$ cat config.mk
export PLATFORM = ihp-sg13g2
export DESIGN_NAME = car_start_sequencer
export DESIGN_NICKNAME = d
export VERILOG_FILES = /design/src/rtl/car_pkg.sv /design/src/rtl/car_sensor_window.sv /design/src/rtl/car_start_sequencer.sv
export SDC_FILE = /design/constraint.sdc
export NUM_CORES = 1
export LEC_CHECK = 0
export ABC_AREA = 1
export BUFFER_PORTS_ARGS = -buffer_cell sg13g2_buf_2
export CORE_MARGIN = 18
export CORE_UTILIZATION = 44
export CTS_CLUSTER_DIAMETER = 60
export DETAILED_ROUTE_END_ITERATION = 16
export MAX_ROUTING_LAYER = Metal4
export PLACE_DENSITY_LB_ADDON = 0.25
export SLEW_MARGIN = 10
export SYNTH_ARGS = -nofsm -noshare
export SYNTH_HDL_FRONTEND = slang
export SYNTH_HIERARCHICAL = 1
export SYNTH_SLANG_ARGS = --single-unit
$ cat constraint.sdc
create_clock -name clk -period 1.6 [get_ports clk]
set_input_delay 0 -clock clk [delete_from_list [all_inputs] [get_ports clk]]
set_output_delay 0 -clock clk [all_outputs]
set_load 0.005 [all_outputs]
$ cat src/rtl/car_pkg.sv
// Shared types and helpers for the car start sequencer.
package car_pkg;

  localparam int unsigned STATE_W = 3;

  typedef enum logic [STATE_W-1:0] {
    ST_IDLE    = 3'd0,
    ST_CHECK   = 3'd1,
    ST_READY   = 3'd2,
    ST_FAULT   = 3'd3,
    ST_LOCKOUT = 3'd4
  } state_t;

  // Offsets of the seatbelt/airbag warn bits above the last sensor channel
  // (warn[NUM_SENS + WARN_SEATBELT], warn[NUM_SENS + WARN_AIRBAG]).
  localparam int unsigned WARN_SEATBELT = 0;
  localparam int unsigned WARN_AIRBAG   = 1;

  // Ceiling log2, never below 1 so the result can always size a vector.
  function automatic int unsigned clog2(input int unsigned value);
    int unsigned width;
    width = 0;
    while ((64'd1 << width) < 64'(value)) width++;
    return (width == 0) ? 1 : width;
  endfunction

endpackage

$ cat src/rtl/car_sensor_window.sv
// Inclusive unsigned window comparator for one sensor channel.
// A window with lo > hi can never be satisfied, so the channel fails.
module car_sensor_window #(
  parameter int unsigned DATA_W = 16
) (
  input  logic [DATA_W-1:0] data,
  input  logic [DATA_W-1:0] lo,
  input  logic [DATA_W-1:0] hi,
  output logic              pass
);

  // Pass when lo <= data <= hi
  always_comb begin
    pass = (data >= lo) && (data <= hi);
  end

endmodule

$ cat src/rtl/car_start_sequencer.sv
// Clocked start sequencer: PIN unlock with attempt counting and timed
// lockout, windowed sensor/seatbelt/airbag checks, and a settle period
// before readytogo. All outputs come straight from registers.
module car_start_sequencer
  import car_pkg::*;
#(
  parameter int unsigned DATA_W        = 16,
  parameter int unsigned NUM_SENS      = 7,
  parameter int unsigned PASSCODE      = 9999,
  parameter int unsigned MAX_ATTEMPTS  = 3,
  parameter int unsigned LOCKOUT_CYC   = 1000,
  parameter int unsigned SETTLE_CYC    = 4,
  parameter int unsigned CHECK_TIMEOUT = 256
) (
  input  logic                                 clk,
  input  logic                                 rst,
  input  logic [DATA_W-1:0]                    pin,
  input  logic                                 pin_valid,
  input  logic                                 key_off,
  input  logic [NUM_SENS*DATA_W-1:0]           sens_data,
  input  logic [NUM_SENS*DATA_W-1:0]           lim_lo,
  input  logic [NUM_SENS*DATA_W-1:0]           lim_hi,
  input  logic                                 seatbelt,
  input  logic                                 airbag,
  output logic                                 key,
  output logic                                 readytogo,
  output logic [NUM_SENS+1:0]                  warn,
  output logic                                 locked_out,
  output logic [clog2(MAX_ATTEMPTS+1)-1:0]     attempts,
  output logic [STATE_W-1:0]                   state
);

  localparam int unsigned ATT_W = clog2(MAX_ATTEMPTS + 1);
  localparam int unsigned LCK_W = clog2(LOCKOUT_CYC);
  localparam int unsigned SET_W = clog2(SETTLE_CYC);
  localparam int unsigned TMO_W = clog2(CHECK_TIMEOUT);

  localparam logic [DATA_W-1:0] PASS_W   = DATA_W'(PASSCODE);
  localparam logic [ATT_W-1:0]  ATT_MAX  = ATT_W'(MAX_ATTEMPTS);
  localparam logic [ATT_W-1:0]  ATT_LAST = ATT_W'(MAX_ATTEMPTS - 1);
  localparam logic [LCK_W-1:0]  LCK_LOAD = LCK_W'(LOCKOUT_CYC - 1);
  localparam logic [SET_W-1:0]  SET_LAST = SET_W'(SETTLE_CYC - 1);
  localparam logic [TMO_W-1:0]  TMO_LAST = TMO_W'(CHECK_TIMEOUT - 1);

  state_t             r_state, w_state_nxt;
  logic [ATT_W-1:0]   r_attempts, w_attempts_nxt;
  logic [LCK_W-1:0]   r_lock_tmr, w_lock_tmr_nxt;
  logic [SET_W-1:0]   r_settle, w_settle_nxt;
  logic [TMO_W-1:0]   r_tmo, w_tmo_nxt;

  logic               r_key;
  logic               r_ready;
  logic               r_locked;
  logic [NUM_SENS+1:0] r_warn;

  logic [NUM_SENS-1:0] w_chan_pass;
  logic [NUM_SENS+1:0] w_fail;
  logic                w_all_ok;
  logic                w_in_session;

  for (genvar g = 0; g < NUM_SENS; g++) begin : g_sens
    car_sensor_window #(
      .DATA_W (DATA_W)
    ) u_window (
      .data (sens_data[g*DATA_W +: DATA_W]),
      .lo   (lim_lo[g*DATA_W +: DATA_W]),
      .hi   (lim_hi[g*DATA_W +: DATA_W]),
      .pass (w_chan_pass[g])
    );
  end

  // Raw fail vector: one bit per failing check, sensors in the low bits
  always_comb begin
    w_fail                          = '0;
    w_fail[NUM_SENS-1:0]            = ~w_chan_pass;
    w_fail[NUM_SENS+WARN_SEATBELT]  = ~seatbelt;
    w_fail[NUM_SENS+WARN_AIRBAG]    = ~airbag;
    w_all_ok                        = ~|w_fail;
  end

  // Next state and counter updates; key_off wins over every session transition
  always_comb begin
    w_state_nxt    = r_state;
    w_attempts_nxt = r_attempts;
    w_lock_tmr_nxt = r_lock_tmr;
    w_settle_nxt   = r_settle;
    w_tmo_nxt      = r_tmo;
    case (r_state)
      ST_IDLE: begin
        if (pin_valid) begin
          if (pin == PASS_W) begin
            w_attempts_nxt = '0;
            w_settle_nxt   = '0;
            w_tmo_nxt      = '0;
            w_state_nxt    = ST_CHECK;
          end else if (r_attempts >= ATT_LAST) begin
            w_attempts_nxt = ATT_MAX;
            w_lock_tmr_nxt = LCK_LOAD;
            w_state_nxt    = ST_LOCKOUT;
          end else begin
            w_attempts_nxt = r_attempts + 1'b1;
          end
        end
      end
      ST_LOCKOUT: begin
        if (r_lock_tmr == '0) begin
          w_attempts_nxt = '0;
          w_state_nxt    = ST_IDLE;
        end else begin
          w_lock_tmr_nxt = r_lock_tmr - 1'b1;
        end
      end
      ST_CHECK: begin
        // The edge that completes the settle run moves straight to READY,
        // so readytogo appears SETTLE_CYC edges after entry; reaching READY
        // takes precedence over the timeout on the same edge.
        if (key_off) begin
          w_state_nxt = ST_IDLE;
        end else if (w_all_ok && (r_settle == SET_LAST)) begin
          w_state_nxt = ST_READY;
        end else if (r_tmo == TMO_LAST) begin
          w_state_nxt = ST_FAULT;
        end else begin
          w_tmo_nxt    = r_tmo + 1'b1;
          w_settle_nxt = w_all_ok ? (r_settle + 1'b1) : '0;
        end
      end
      ST_READY: begin
        if (key_off) begin
          w_state_nxt = ST_IDLE;
        end else if (!w_all_ok) begin
          w_state_nxt = ST_FAULT;
        end
      end
      ST_FAULT: begin
        if (key_off) begin
          w_state_nxt = ST_IDLE;
        end else if (w_all_ok) begin
          w_settle_nxt = '0;
          w_tmo_nxt    = '0;
          w_state_nxt  = ST_CHECK;
        end
      end
      default: begin
        w_state_nxt = ST_IDLE;
      end
    endcase
  end

  always_comb begin
    w_in_session = (w_state_nxt == ST_CHECK) || (w_state_nxt == ST_READY) ||
                   (w_state_nxt == ST_FAULT);
  end

  // State, counters and registered outputs
  always_ff @(posedge clk or posedge rst) begin
    if (rst) begin
      r_state    <= ST_IDLE;
      r_attempts <= '0;
      r_lock_tmr <= '0;
      r_settle   <= '0;
      r_tmo      <= '0;
      r_key      <= 1'b0;
      r_ready    <= 1'b0;
      r_locked   <= 1'b0;
      r_warn     <= '0;
    end else begin
      r_state    <= w_state_nxt;
      r_attempts <= w_attempts_nxt;
      r_lock_tmr <= w_lock_tmr_nxt;
      r_settle   <= w_settle_nxt;
      r_tmo      <= w_tmo_nxt;
      r_key      <= w_in_session;
      r_ready    <= (w_state_nxt == ST_READY);
      r_locked   <= (w_state_nxt == ST_LOCKOUT);
      r_warn     <= w_in_session ? w_fail : '0;
    end
  end

  assign key        = r_key;
  assign readytogo  = r_ready;
  assign warn       = r_warn;
  assign locked_out = r_locked;
  assign attempts   = r_attempts;
  assign state      = r_state;

endmodule

* Yosys cells after proc, flatten, opt, wreduce, memory -nomap -nowiden
Cells that the tools add are included.
Word-level totals: register bits after elaboration 37, input port bits 358
Operators by class: add/subtract/negate cells 4, equal/unequal tests 22, reduce and logical (&&, ||, !) cells 19, mux-type cells 40, bitwise gates (word level) 3, $lt $le $gt $ge 15
Operators by type and width (number):
- $ge A16 B16 Y1 | 7
- $le A16 B16 Y1 | 7
- $mux W8 | 7
- $mux W10 | 4
- $mux W3 | 11
- $mux W2 | 12
- $pmux W8 S3 | 1
- $ne A2 B2 Y1 const B | 11
- $pmux W10 S2 | 1
- $eq A16 B14 Y1 const B | 1
- $pmux W3 S5 | 1
- $eq A3 B2 Y1 const B | 4
- $logic_not A10 Y1 | 1
- $sub A10 B1 Y10 const B | 1
- $mux W9 | 1
- $reduce_or A9 Y1 | 1
- $add A8 B1 Y8 const B | 1
- $eq A8 B8 Y1 const B | 1
- $logic_and A1 B1 Y1 | 8
- $reduce_and A8 Y1 | 1
- $not A7 Y7 | 1
- $eq A3 B1 Y1 const B | 2
- $eq A3 B3 Y1 const B | 2
- $pmux W2 S3 | 1
- other kinds (12) | 15

* Logic depth before layout (Yosys ltp)
Gate-level depths: netlist (run 1).
depth after elaboration 13, gate-level depth with buffers 25

* Modules after synthesis
The synthesis (run 1) kept the hierarchy.
Modules (own cells, without submodules):
- car_sensor_window | cells an instance 131, seq. area each 0.0 sq um, times used 7, area each 1075.5 sq um
- car_start_sequencer | cells an instance 232, seq. area each 1763.6 sq um, times used 1, area each 3382.0 sq um

* Worst setup path after synthesis (run 1)
No wires, ideal clock.
path kind input to register, start point input lim_hi[39], end point register r_settle[1], stages 19, data arrival time 1432 ps, required time 1480 ps, path buffers 2, setup slack 48 ps, cells stage by stage inv_1 > nor2_1 > nor3_1 > nand2_1 > nor4_1 > and2_1 > a21oi_1 > a21oi_1 > nand2_1 > nor2b_1 > nand3_1 > o21ai_1 > nand2_1 > nand2b_1 > o21ai_1 > buf_1 > buf_1 > nand3_1 > nand2_1
Between the ends: cells in the longest elaborated chain, start to end 9, elaborated cells on any way between the ends 14, classes of those cells order compare: 1; eq/ne: 2; mux: 5; bitwise: 1; reduce/logical: 5
Ends and longest elaborated chain:
- from (decl) | line car_start_sequencer.sv:22 | input logic [NUM_SENS*DATA_W-1:0] lim_hi,
- $le A16 B16 Y1 * | line car_sensor_window.sv:14 | pass = (data >= lo) && (data <= hi);
- $logic_and A1 B1 Y1 * | line car_sensor_window.sv:14
- net w_chan_pass[2] | line car_start_sequencer.sv:56 | logic [NUM_SENS-1:0] w_chan_pass;
- $not A7 Y7 * | line car_start_sequencer.sv:75 | w_fail[NUM_SENS-1:0] = ~w_chan_pass;
- $reduce_or A9 Y1 * | line car_start_sequencer.sv:78 | w_all_ok = ~|w_fail;
- $mux W2 | line car_start_sequencer.sv:125 | w_settle_nxt = w_all_ok ? (r_settle + 1'b1) : '0;
- $mux W2 | line car_start_sequencer.sv:121 | end else if (r_tmo == TMO_LAST) begin
- $mux W2 | line car_start_sequencer.sv:119 | end else if (w_all_ok && (r_settle == SET_LAST)) begin
- $mux W2 | line car_start_sequencer.sv:117 | if (key_off) begin
- $pmux W2 S3 | line car_start_sequencer.sv:88 | case (r_state)
- to (signal assigned) | line car_start_sequencer.sv:171 | r_settle <= w_settle_nxt;
- to (decl) | line car_start_sequencer.sv:48 | logic [SET_W-1:0] r_settle, w_settle_nxt;
The timed path passes the listed nets; every way through them passes the cells marked *. The select of a mux whose other input is x is not followed. A chain may end at the register's enable or synchronous reset.

* Worst setup path after layout (run 1)
start point input lim_hi[5], end point register r_warn[0] (netlist: warn[0])
Between the ends: cells in the longest elaborated chain, start to end 13, elaborated cells on any way between the ends 19, classes of those cells order compare: 1; eq/ne: 3; mux: 8; bitwise: 1; reduce/logical: 6
Ends and longest elaborated chain:
- $le A16 B16 Y1 * | line car_sensor_window.sv:14
- $logic_and A1 B1 Y1 * | line car_sensor_window.sv:14
- net w_chan_pass[0] | line car_start_sequencer.sv:56
- $not A7 Y7 * | line car_start_sequencer.sv:75
- $reduce_or A9 Y1 | line car_start_sequencer.sv:78
- $logic_not A1 Y1 | line car_start_sequencer.sv:78
- $logic_and A1 B1 Y1 | line car_start_sequencer.sv:119
- $mux W3 | line car_start_sequencer.sv:119
- $mux W3 | line car_start_sequencer.sv:117
- $pmux W3 S5 | line car_start_sequencer.sv:88
- $eq A3 B1 Y1 / $eq A3 B2 Y1 (equally long branches) | line car_start_sequencer.sv:151 | w_in_session = (w_state_nxt == ST_CHECK) || (w_state_nxt == ST_READY) ||
- $logic_or A1 B1 Y1 (2 in series) | line car_start_sequencer.sv:151
- $mux W9 * | line car_start_sequencer.sv:176 | r_warn <= w_in_session ? w_fail : '0;
- to (signal assigned) | line car_start_sequencer.sv:176
- to (decl) | line car_start_sequencer.sv:54 | logic [NUM_SENS+1:0] r_warn;
The timed path passes the listed nets; every way through them passes the cells marked *.

==> results of run 1 <==
where the power goes:
group / switching [mW] / total (mW) / internal, mW
clock: 0.244 / 0.663 / 0.420
sequential: 0.0829 / 1.48 / 1.40
combinational: 0.804 / 1.59 / 0.791
cell families after synthesis:
family	synth area share (%)
and+or+nand+nor	48.0
buffers and inverters	13.7
AOI/OAI and AO/OA	21.1
DFF	16.2
xor gates and xnor gates	1.06
stage by stage:
step	area [sq um]	TNS (ns)
floorplan	10900	0
global placement	16800	-5.44
detailed placement	16800	-6.38
CTS	17200	0
global route	17700	-4.51
finish	17700	-0.901
cells in the mapped netlist (all sizes together):
| master | n |
|---|---|
| a21oi | 57 |
| a221oi | 7 |
| a22oi | 84 |
| and2 | 7 |
| and3 | 7 |
| and4 | 3 |
| buf | 6 |
| dfrbpq | 36 |
| inv | 252 |
| nand2 | 254 |
| nand2b | 61 |
| nand3 | 33 |
| nand3b | 2 |
| nand4 | 18 |
| nor2 | 125 |
| nor2b | 39 |
| nor3 | 58 |
| nor4 | 11 |
| o21ai | 81 |
| xnor2 | 7 |
| xor2 | 1 |
repair_timing:
action | in CTS | in global routing
hold endpoints to repair | 2 | 0
hold buffers | 2 | 0
setup buffers | 4 | 21
gates resized for setup | 17 | 78
pin swaps | 7 | 27
setup endpoints to repair | 22 | 24
registers in the layout (all words and copies together) (netlist names):
name,cells
warn,9
state,2
r_tmo,8
r_settle,2
key,1
r_lock_tmr,10
attempts,2
readytogo,1
locked_out,1
layout by cell type (no fill, tap or decap), types with 19 or more instances in the layout:
cell        n
nor3_1     37
nand3_1    33
nand2_2    55
a21oi_2    19
buf_2     376
nor2_1    100
nand2b_1   59
buf_1     356
a21oi_1    38
nor2b_1    38
nor2_2     25
nand2_1   199
a22oi_1    84
inv_1     225
dfrbpq_1   36
o21ai_1    81
nor3_2     21
inv_2      23
per-layer routing:
layer	up-vias	global-route usage [%]	wire (microns)
Metal4	0	0.406	1890
Metal2	3998	29.7	18500
Metal5	-	-	0
Metal1	5232	-	-
Metal3	288	20.2	16500
how the worst max path moves through the flow:
stage | depth (start not counted) | slack, ns | start | endpoint
after global routing | 23 | -0.24 | lim_hi[5] | warn[7]
after detailed placement | 18 | -0.30 | sens_data[3] | r_tmo[5]
after global placement | 19 | -0.26 | sens_data[3] | warn[0]
final | 25 | -0.07 | lim_hi[5] | warn[0]
after CTS | 23 | 0.006 | lim_hi[103] | r_settle[0]
after floorplan | 19 | 0.05 | lim_hi[39] | r_settle[1]
final cells by class:
class / instances / area share, %
Timing Repair Buffer: 741 / 35.1
Inverter: 252 / 8.27
Multi-Input combinational cell: 855 / 45.4
Sequential cell: 36 / 9.96
Clock buffer: 9 / 1.20
Clock inverter: 4 / 0.123
worst max-delay path: cells and delay by family:
family | cells | cell delay, ns
buffers and inverters | 16 | 1.02
AO/OA/AOI/OAI | 5 | 0.42
AND/OR/NAND/NOR | 4 | 0.26
==> qor.yml, run 1 <==
gp_congestion: 0.775
worstSetupPathType: "in -> reg"
max_stage_delay_ns: 0.12
r2r-start: "r_lock_tmr[0]"
failed_checks: "setup timing"
drt-wirelength-per-cell_microns: 19.4
grt_max_degree: 9
tightest_slew_ns: 0.227
synth.avg_cell_area_sq_um: 9.50
setup_violations: 20
cts.path.max_buffers: 2
instances_no_fill: 1897
final_antenna_net_count: 0
grt_pass1_vias: 9106
reg2reg_slack_ns: 0.20
areaGrowthSynthToFinish_pct: 62.2
clk_pin_slew_ns: 0.03
dieWidth_microns: 193
fanout_violations: 0
cts_tree: "done"
hold_path_depth: 4
antenna_found_initial: 0
end_kind: "flip-flop"
yosysSeqAreaShare_pct: 16.2
synth_top_cell_by_area: "dfrbpq_1"
drc: 0
rows: 41
insertion_delay_ns: 0.17
clock-sinks: 36
rsz0062_at_grt: "yes"
min_to: "state[1]"
cp_max_fo: 2
start_util_pct: 44.9
die_area_sq_um: 37400
total_power_mw: 3.74
vias: 9518
dieHeight_microns: 193
fin_nets: 2253
worstPathRequired_ns: 1.65
antennaDiodeCount: 0
fin_skew_ns: 0.00398
synth_nets: 1507
final.period_utilization_pct: 104
finalHoldViolCount: 0
arrival_ns: 1.72
whs_ns: 0.0882
dp_slack_ns: -0.301
ys_types: 29
dr.pass1.iters: 5
drt_iter0_drc: 464
final-max-slew-violation-count: 0
multi_input_area_sq_um: 8030
slowest_stage: "a22oi_1"
taps: 0
fmax_mhz: 600
numPlacedInstances: 1857
worstSetupStartpointType: "primary input"
viasPerCell: 5.02
htree_levels: 3
routed_wl_microns: 36900
ys_top_cells_by_area: "dfrbpq_1 16%, nand2_1 16%, inv_1 11%, a22oi_1 8.4%, nor2_1 7.5%"
crit_top_cell: "buf_1"
grt-ovfl-total: 0
grt_first_pass_wirelength_microns: 54400
seq_area_sq_um: 1760
synth.ff_latch_count: 36
numCtsBuffers: 9
hp-class: "in -> reg"
p_per_area_nw_per_um2: 211
fp.coreArea_sq_um: 24300
synth.cell_area_sq_um: 10900
drive_gt1_share_pct: 29.1
finalCriticalPeriod_ns: 1.67
syn_inst: 1149
drv_cap: 0
r2r_end: "r_lock_tmr[3]"
cts_root_buffer: "buf_8"
final_core_util_pct: 72.8
cellLeakagePower_nw: 521
dp_hpwl_microns: 32500
synth_warnings: 10
hp-start: "key_off"
grt_usage_pct: 17.0
worst_r2r_path_depth: 13
io_buffers: 374
status: "finished, violations left"
relSlewSlack_pct: 91.0
synth_top_area_share_pct: 16.2
fillers: 1290
io_pins: 375
layout_setup_ws_ns: -0.0659
peakVddDrop_mv: 7.92
Power figures use the tool's default switching activity.
==> run 2, diff against run 1 <==
--- a/config.mk
+++ b/config.mk
@@ -7,13 +7,14 @@
 export LEC_CHECK = 0
 export ABC_AREA = 1
 export BUFFER_PORTS_ARGS = -buffer_cell sg13g2_buf_2
+export CORE_ASPECT_RATIO = 1.4
 export CORE_MARGIN = 18
 export CORE_UTILIZATION = 44
 export CTS_CLUSTER_DIAMETER = 60
 export DETAILED_ROUTE_END_ITERATION = 16
 export MAX_ROUTING_LAYER = Metal4
 export PLACE_DENSITY_LB_ADDON = 0.25
-export SLEW_MARGIN = 10
+export SLEW_MARGIN = 20
 export SYNTH_ARGS = -nofsm -noshare
 export SYNTH_HDL_FRONTEND = slang
 export SYNTH_HIERARCHICAL = 1
==> run 2 against run 1 <==
  * Hold slack gained 0.013 ns
  * Clock-buffer cell count did not move
  * Cell area decreased by 1.2%
  * Clock power about the same
  * Register-to-register slack about the same
  * Utilization shrank 1.5 points
  * Largest power group unchanged
  * Die area grew 0.43%
  * Sequential power is essentially flat
  * Highest routed layer unchanged
  * Via count fell by 2.5%
  * Clock skew is 0.0020 ns lower
  * Sequential share of layout area up 0.12 points
  * The flow still finishes with violations (setup timing)
==> qor.yml, run 2 (synthesized netlist as in run 1, its figures left out) <==
status: "finished, violations left"  # unchanged
failed_checks: "setup timing"  # unchanged
antennaDiodeCount: 0  # unchanged
dieWidth_microns: 169  # was 193 microns
cts_tree: "done"  # unchanged
start_util_pct: 44.5  # was 44.9%
drt-wirelength-per-cell_microns: 19.2  # was 19.4 microns
io_pins: 375  # unchanged
tightest_slew_ns: 0.239  # was 0.227 ns
rows: 49  # was 41
vias: 9281  # was 9518
arrival_ns: 1.72  # about the same
whs_ns: 0.101  # was 0.0882 ns
areaGrowthSynthToFinish_pct: 60.3  # was 62.2%
dp_hpwl_microns: 31900  # was 32500 microns
drc: 0  # unchanged
hp-class: "in -> reg"  # unchanged
cts.path.max_buffers: 2  # unchanged
finalHoldViolCount: 0  # unchanged
hold_path_depth: 4  # unchanged
grt_first_pass_wirelength_microns: 54300  # was 54400 microns
drt_iter0_drc: 550  # was 464
cp_max_fo: 8  # was 2
viasPerCell: 4.94  # was 5.02
worst_r2r_path_depth: 11  # was 13
final.period_utilization_pct: 104  # about the same
drv_cap: 0  # unchanged
fmax_mhz: 601  # was 600 MHz
gp_congestion: 0.803  # was 0.775
clk_pin_slew_ns: 0.03  # about the same
final-max-slew-violation-count: 0  # unchanged
dp_slack_ns: -0.301  # about the same
fp.coreArea_sq_um: 24500  # was 24300 sq um
clock-sinks: 36  # unchanged
die_area_sq_um: 37600  # was 37400 sq um
fanout_violations: 0  # unchanged
io_buffers: 374  # unchanged
grt-ovfl-total: 0  # unchanged
worstSetupStartpointType: "primary input"  # unchanged
peakVddDrop_mv: 38.5  # was 7.92 mV
grt_max_degree: 9  # unchanged
routed_wl_microns: 36100  # was 36900 microns
fin_skew_ns: 0.00200  # was 0.00398 ns
p_per_area_nw_per_um2: 211  # about the same
end_kind: "flip-flop"  # unchanged
setup_violations: 20  # unchanged
largest_reg_flops: 10  # unchanged
dr.pass1.iters: 5  # unchanged
dieHeight_microns: 222  # was 193 microns
antenna_found_initial: 0  # unchanged
relSlewSlack_pct: 90.5  # was 91.0%
htree_levels: 3  # unchanged
numCtsBuffers: 9  # unchanged
drive_gt1_share_pct: 28.7  # was 29.1%
worstSetupPathType: "in -> reg"  # unchanged
cts_root_buffer: "buf_8"  # unchanged
cellLeakagePower_nw: 545  # was 521 nW
final_common_cell: "buf_2"  # unchanged
layout_setup_ws_ns: -0.0648  # was -0.0659 ns
fin_nets: 2233  # was 2253
grt_usage_pct: 17.2  # was 17.0%
finalCriticalPeriod_ns: 1.66  # was 1.67 ns
regMostFlops: "r_lock_tmr"  # unchanged
rsz0062_at_grt: "yes"  # unchanged
final_antenna_net_count: 0  # unchanged
grt_pass1_vias: 8885  # was 9106
taps: 0  # unchanged
fillers: 1340  # was 1290
final_cell_mix: "378 x buf_2, 335 x buf_1, 226 x inv_1, 211 x nand2_1, 100 x nor2_1"  # was 376 x buf_2, 356 x buf_1, 225 x inv_1, 199 x nand2_1, 100 x nor2_1
worstPathRequired_ns: 1.65  # about the same
insertion_delay_ns: 0.17  # about the same
run 2: cell types whose count changed in the layout (fill, tap and decap cells not counted), sizes merged:
cell	delta
buf	-20
run 2: metal layers:
metal | track usage, % | wire, microns
Metal5 | - | 0
Metal4 | 0.380 | 1930
Metal3 | 19.3 | 15700
Metal2 | 31.0 | 18500
run 2: repair_timing:
item                                   4_1_cts  5_1_grt
resized for setup                           19       58
endpoints found under the hold margin        2        0
pin swaps                                   10       21
setup endpoints to repair                   20       23
hold buffers                                 2        0
cloned                                       0        0
setup buffers                                2       14
run 2: worst paths after layout:
kind,endpoint,from,slack [ns]
worst min register to register,r_tmo[3],r_tmo[3],0.31
worst min-delay path,state[1],key_off,0.10
min in group asynchronous,r_lock_tmr[2],rst,0.16
worst max register to register,warn[6],r_tmo[0],0.20
max in group asynchronous,r_tmo[4],rst,0.91
worst max-delay path,r_tmo[3],lim_hi[51],-0.06
run 2: per-stage QoR:
stage | std cells | area (sq um) | util [%] | TNS [ns] | total power [mW]
after floorplan | 1149 | 10900 | - | 0 | 2.24
after global placement | 1846 | 16700 | 68.0 | -4.43 | 2.92
after detailed placement | 1846 | 16700 | 68.0 | -5.90 | 2.98
after CTS | 1863 | 17100 | 69.6 | -0.00414 | 3.66
after global routing | 1877 | 17500 | 71.3 | -4.64 | 3.94
final | 1877 | 17500 | 71.3 | -1.10 | 3.70
run 2: critical path: stages:
cell and delay (ns):
buf_2 0.07, nand2b_1 0.08, nand4_1 0.16, buf_1 0.11, nor4_2 0.14, and2_1 0.11
a21oi_1 0.04, a21oi_2 0.07, nor2b_2 0.14, nand3_1 0.12, o21ai_1 0.11, nand2_1 0.07
nand2b_1 0.04, o21ai_1 0.09, buf_2 0.12, nand2_2 0.05, buf_8 0.09, nand2_1 0.05
nand2_1 0.03
run 2: cell type report:
type,instances,area (sq um),area share (%)
Timing Repair Buffer,721,6060,34.6
Clock inverter,4,21.8,0.124
Multi-Input combinational cell,855,7980,45.6
Inverter,252,1460,8.34
Clock buffer,9,212,1.21
Sequential cell,36,1760,10.1
run 2: report_power, final:
| part | internal (mW) | switching (mW) |
|---|---|---|
| sequential | 1.40 | 0.0832 |
| combinational | 0.772 | 0.781 |
| clock | 0.420 | 0.240 |
==> run 3, diff against run 2 <==
--- a/config.mk
+++ b/config.mk
@@ -9,13 +9,12 @@
 export BUFFER_PORTS_ARGS = -buffer_cell sg13g2_buf_2
 export CORE_ASPECT_RATIO = 1.4
 export CORE_MARGIN = 18
-export CORE_UTILIZATION = 44
+export CORE_UTILIZATION = 45
 export CTS_CLUSTER_DIAMETER = 60
 export DETAILED_ROUTE_END_ITERATION = 16
 export MAX_ROUTING_LAYER = Metal4
-export PLACE_DENSITY_LB_ADDON = 0.25
+export PLACE_DENSITY_LB_ADDON = 0.1
 export SLEW_MARGIN = 20
 export SYNTH_ARGS = -nofsm -noshare
 export SYNTH_HDL_FRONTEND = slang
-export SYNTH_HIERARCHICAL = 1
 export SYNTH_SLANG_ARGS = --single-unit
==> run 3 against run 2 <==
  * Maximum frequency grew 1.6%
  * Non-clock buffer count shrank 87
  * Clock skew grew 0.0021 ns
  * Sequential power shrank 20%
  * Final cell count shrank 1.3%
  * First-iteration DRC count shrank 24%
  * Sequential share of layout area grew 0.35 points
  * Area after synthesis grew 2.1%
  * Clock power grew 1%
  * Hold slack gained 0.052 ns
  * Cell area shrank 3.1%
  * The flow still finishes with violations (setup timing)
==> qor.yml, run 3 <==
final_cell_mix: "376 x buf_2, 287 x inv_1, 248 x buf_1, 243 x nand2_1, 140 x nor2_1"  # was 378 x buf_2, 335 x buf_1, 226 x inv_1, 211 x nand2_1, 100 x nor2_1
start_util_pct: 45.4  # was 44.5%
synth.ff_latch_count: 36  # unchanged
grt_usage_pct: 17.1  # was 17.2%
dp_hpwl_microns: 32000  # was 31900 microns
setup-tns-final_ns: -0.650  # was -1.10 ns
drt_iter0_drc: 418  # was 550
final.period_utilization_pct: 102  # was 104%
drc: 0  # unchanged
fin_nets: 2209  # was 2233
fp.coreArea_sq_um: 24500  # unchanged
dr.pass1.iters: 4  # was 5
grt_first_pass_wirelength_microns: 53500  # was 54300 microns
tightest_slew_ns: 0.257  # was 0.239 ns
fanout_violations: 0  # unchanged
grt_pass1_vias: 8762  # was 8885
use_metal2_pct: 30.8  # was 31.0%
htree_levels: 3  # unchanged
rsz0062_at_grt: "yes"  # unchanged
grt_max_degree: 9  # unchanged
synth_top_cells_by_count: "292 x inv_1, 255 x nand2_1, 147 x nor2_1"  # was 241 x nand2_1, 223 x inv_1, 113 x nor2_1
p_per_area_nw_per_um2: 179  # was 211 nW/um^2
arrival_ns: 1.69  # was 1.72 ns
use_metal4_pct: 0.443  # was 0.380%
finalCriticalPeriod_ns: 1.64  # was 1.66 ns
drive_gt1_share_pct: 27.6  # was 28.7%
ys_types: 31  # was 29
taps: 0  # unchanged
cts_tree: "done"  # unchanged
dieWidth_microns: 169  # about the same
dp_slack_ns: -0.205  # was -0.301 ns
final_antenna_net_count: 0  # unchanged
final_core_util_pct: 69.1  # was 71.3%
insertion_delay_ns: 0.17  # about the same
numCtsBuffers: 9  # unchanged
worstPathRequired_ns: 1.66  # was 1.65 ns
yosysMostFrequentCell: "inv_1"  # was nand2_1
max_stage_delay_ns: 0.11  # was 0.16 ns
final_common_cell: "buf_2"  # unchanged
clock-sinks: 36  # unchanged
r2r_end: "r_lock_tmr[0]"  # was warn[6]
instances_no_fill: 1853  # was 1877
fillers: 1440  # was 1340
cellLeakagePower_nw: 552  # was 545 nW
reg2reg_slack_ns: -0.02  # was 0.20 ns
yosysSeqAreaShare_pct: 15.8  # was 16.2%
largest_reg_flops: 10  # unchanged
end_kind: "flip-flop"  # unchanged
peakVddDrop_mv: 6.56  # was 38.5 mV
grt_util_metal3_pct: 19.4  # was 19.3%
layout_setup_ws_ns: -0.0387  # was -0.0648 ns
regMostFlops: "r_lock_tmr"  # unchanged
synth_top_cell_by_area: "nand2_1"  # was dfrbpq_1
cts.path.max_buffers: 2  # unchanged
ys_top_cells_by_area: "nand2_1 17%, dfrbpq_1 16%, inv_1 14%, nor2_1 9.6%, a22oi_1 8.7%"  # was dfrbpq_1 16%, nand2_1 16%, inv_1 11%, a22oi_1 8.4%, nor2_1 7.5%
fin_skew_ns: 0.00414  # was 0.00200 ns
hp-class: "in -> async"  # was in -> reg
path_delay_family: "simple AND/OR/NAND/NOR gates"  # unchanged
worstSetupStartpointType: "primary input"  # unchanged
crit_buf_inv: 3  # was 4
viasPerCell: 4.90  # was 4.94
die_area_sq_um: 37600  # about the same
io_buffers: 374  # unchanged
synth.avg_cell_area_sq_um: 9.20  # was 9.50 sq um
grt-ovfl-total: 0  # unchanged
finalHoldViolCount: 0  # unchanged
synth_ff_type: "dfrbpq_1"  # unchanged
synth_top_area_share_pct: 16.6  # was 16.2%
syn_inst: 1211  # was 1149
cp_max_fo: 8  # unchanged
cts_root_buffer: "buf_8"  # unchanged
fmax_mhz: 610  # was 601 MHz
rows: 49  # unchanged
final-max-slew-violation-count: 0  # unchanged
dieHeight_microns: 222  # about the same
antennaDiodeCount: 0  # unchanged
worstSetupPathType: "in -> reg"  # unchanged
r2r-start: "r_lock_tmr[0]"  # was r_tmo[0]
areaGrowthSynthToFinish_pct: 52.1  # was 60.3%
whs_ns: 0.153  # was 0.101 ns
synth_warnings: 1  # was 10
gp_congestion: 0.791  # was 0.803
routed_wl_microns: 35600  # was 36100 microns
clk_pin_slew_ns: 0.03  # about the same
drt-wirelength-per-cell_microns: 19.2  # about the same
failed_checks: "setup timing"  # unchanged
io_pins: 375  # unchanged
worst_r2r_path_depth: 19  # was 11
vias: 9088  # was 9281
status: "finished, violations left"  # unchanged
slowest_stage: "buf_8"  # was nand4_1
drv_cap: 0  # unchanged
relSlewSlack_pct: 89.7  # was 90.5%
antenna_found_initial: 0  # unchanged
setup_violations: 24  # was 20
grt-busiest-layer: "Metal2"  # unchanged
numPlacedInstances: 1826  # was 1846
synth.cell_area_sq_um: 11100  # was 10900 sq um
synth_nets: 1569  # was 1507
-- run 3: cell types whose count changed after synthesis, sizes merged, moves of 4 or more --
cell,change
inv,+64
nor2,+35
a21oi,-23
nand2,+23
nand2b,-15
nor3,-11
o21ai,-11
and3,-7
a221oi,+6
a22oi,+5
nand3,+4
nand4,-4
-- run 3: cell families (layout without fill, tap and decap cells) --
logic type	count (synthesis)	count (layout)	share of synthesized area [%]
buffers and inverters	321	963	16.7
flip-flops	36	36	15.8
XOR/XNOR	7	7	0.912
AND/OR/NAND/NOR	640	640	47.6
AO/OA/AOI/OAI	207	207	18.9
-- run 3: through the flow --
stage               instance area (sq um)  power, mW
global placement                    16300       2.30
detailed placement                  16300       2.32
finish                              17000       3.03
global route                        17000       3.21
CTS                                 16600       3.00
floorplan                           11100       1.74
-- run 3: final cells by class --
class                      count  area (sq um)  share of cell area [%]
multi-input combinational    854          7660                    45.2
timing repair buffer         634          5480                    32.3
inverter                     316          1810                    10.7
sequential                    36          1770                    10.4
clock buffer                   9           212                    1.25
clock inverter                 4          21.8                   0.128
-- run 3: worst max path at each step --
stage,from,to,slack (ns),cells past startpoint
floorplan,r_lock_tmr[0],r_lock_tmr[3],0.10,20
CTS,sens_data[14],r_settle[1],-0.02,20
global route,sens_data[34],r_tmo[6],-0.21,26
finish,sens_data[34],r_tmo[6],-0.04,26
global placement,sens_data[14],r_tmo[4],-0.13,20
detailed placement,sens_data[14],r_settle[1],-0.20,20
-- run 3: per-layer routing --
metal   share of wire [%]  up-vias  wire length (microns)
Metal3                 45      188                  15800
Metal5                  0        -                      0
Metal4                3.6        0                   1280
Metal1                  -     5113                      -
Metal2                 52     3787                  18500
-- run 3: repair_timing --
| item | in CTS | in global routing |
|---|---|---|
| gates resized for setup | 3 | 53 |
| setup endpoints to repair | 9 | 36 |
| hold buffers | 2 | 0 |
| pin swaps | 2 | 18 |
| endpoints found under the hold margin | 2 | 0 |
| setup buffers | 4 | 9 |
-- run 3: power breakdown --
part	internal [mW]	total, mW	switching, mW
clock	0.420	0.667	0.247
combinational	0.602	1.17	0.564
sequential	1.19	1.19	0
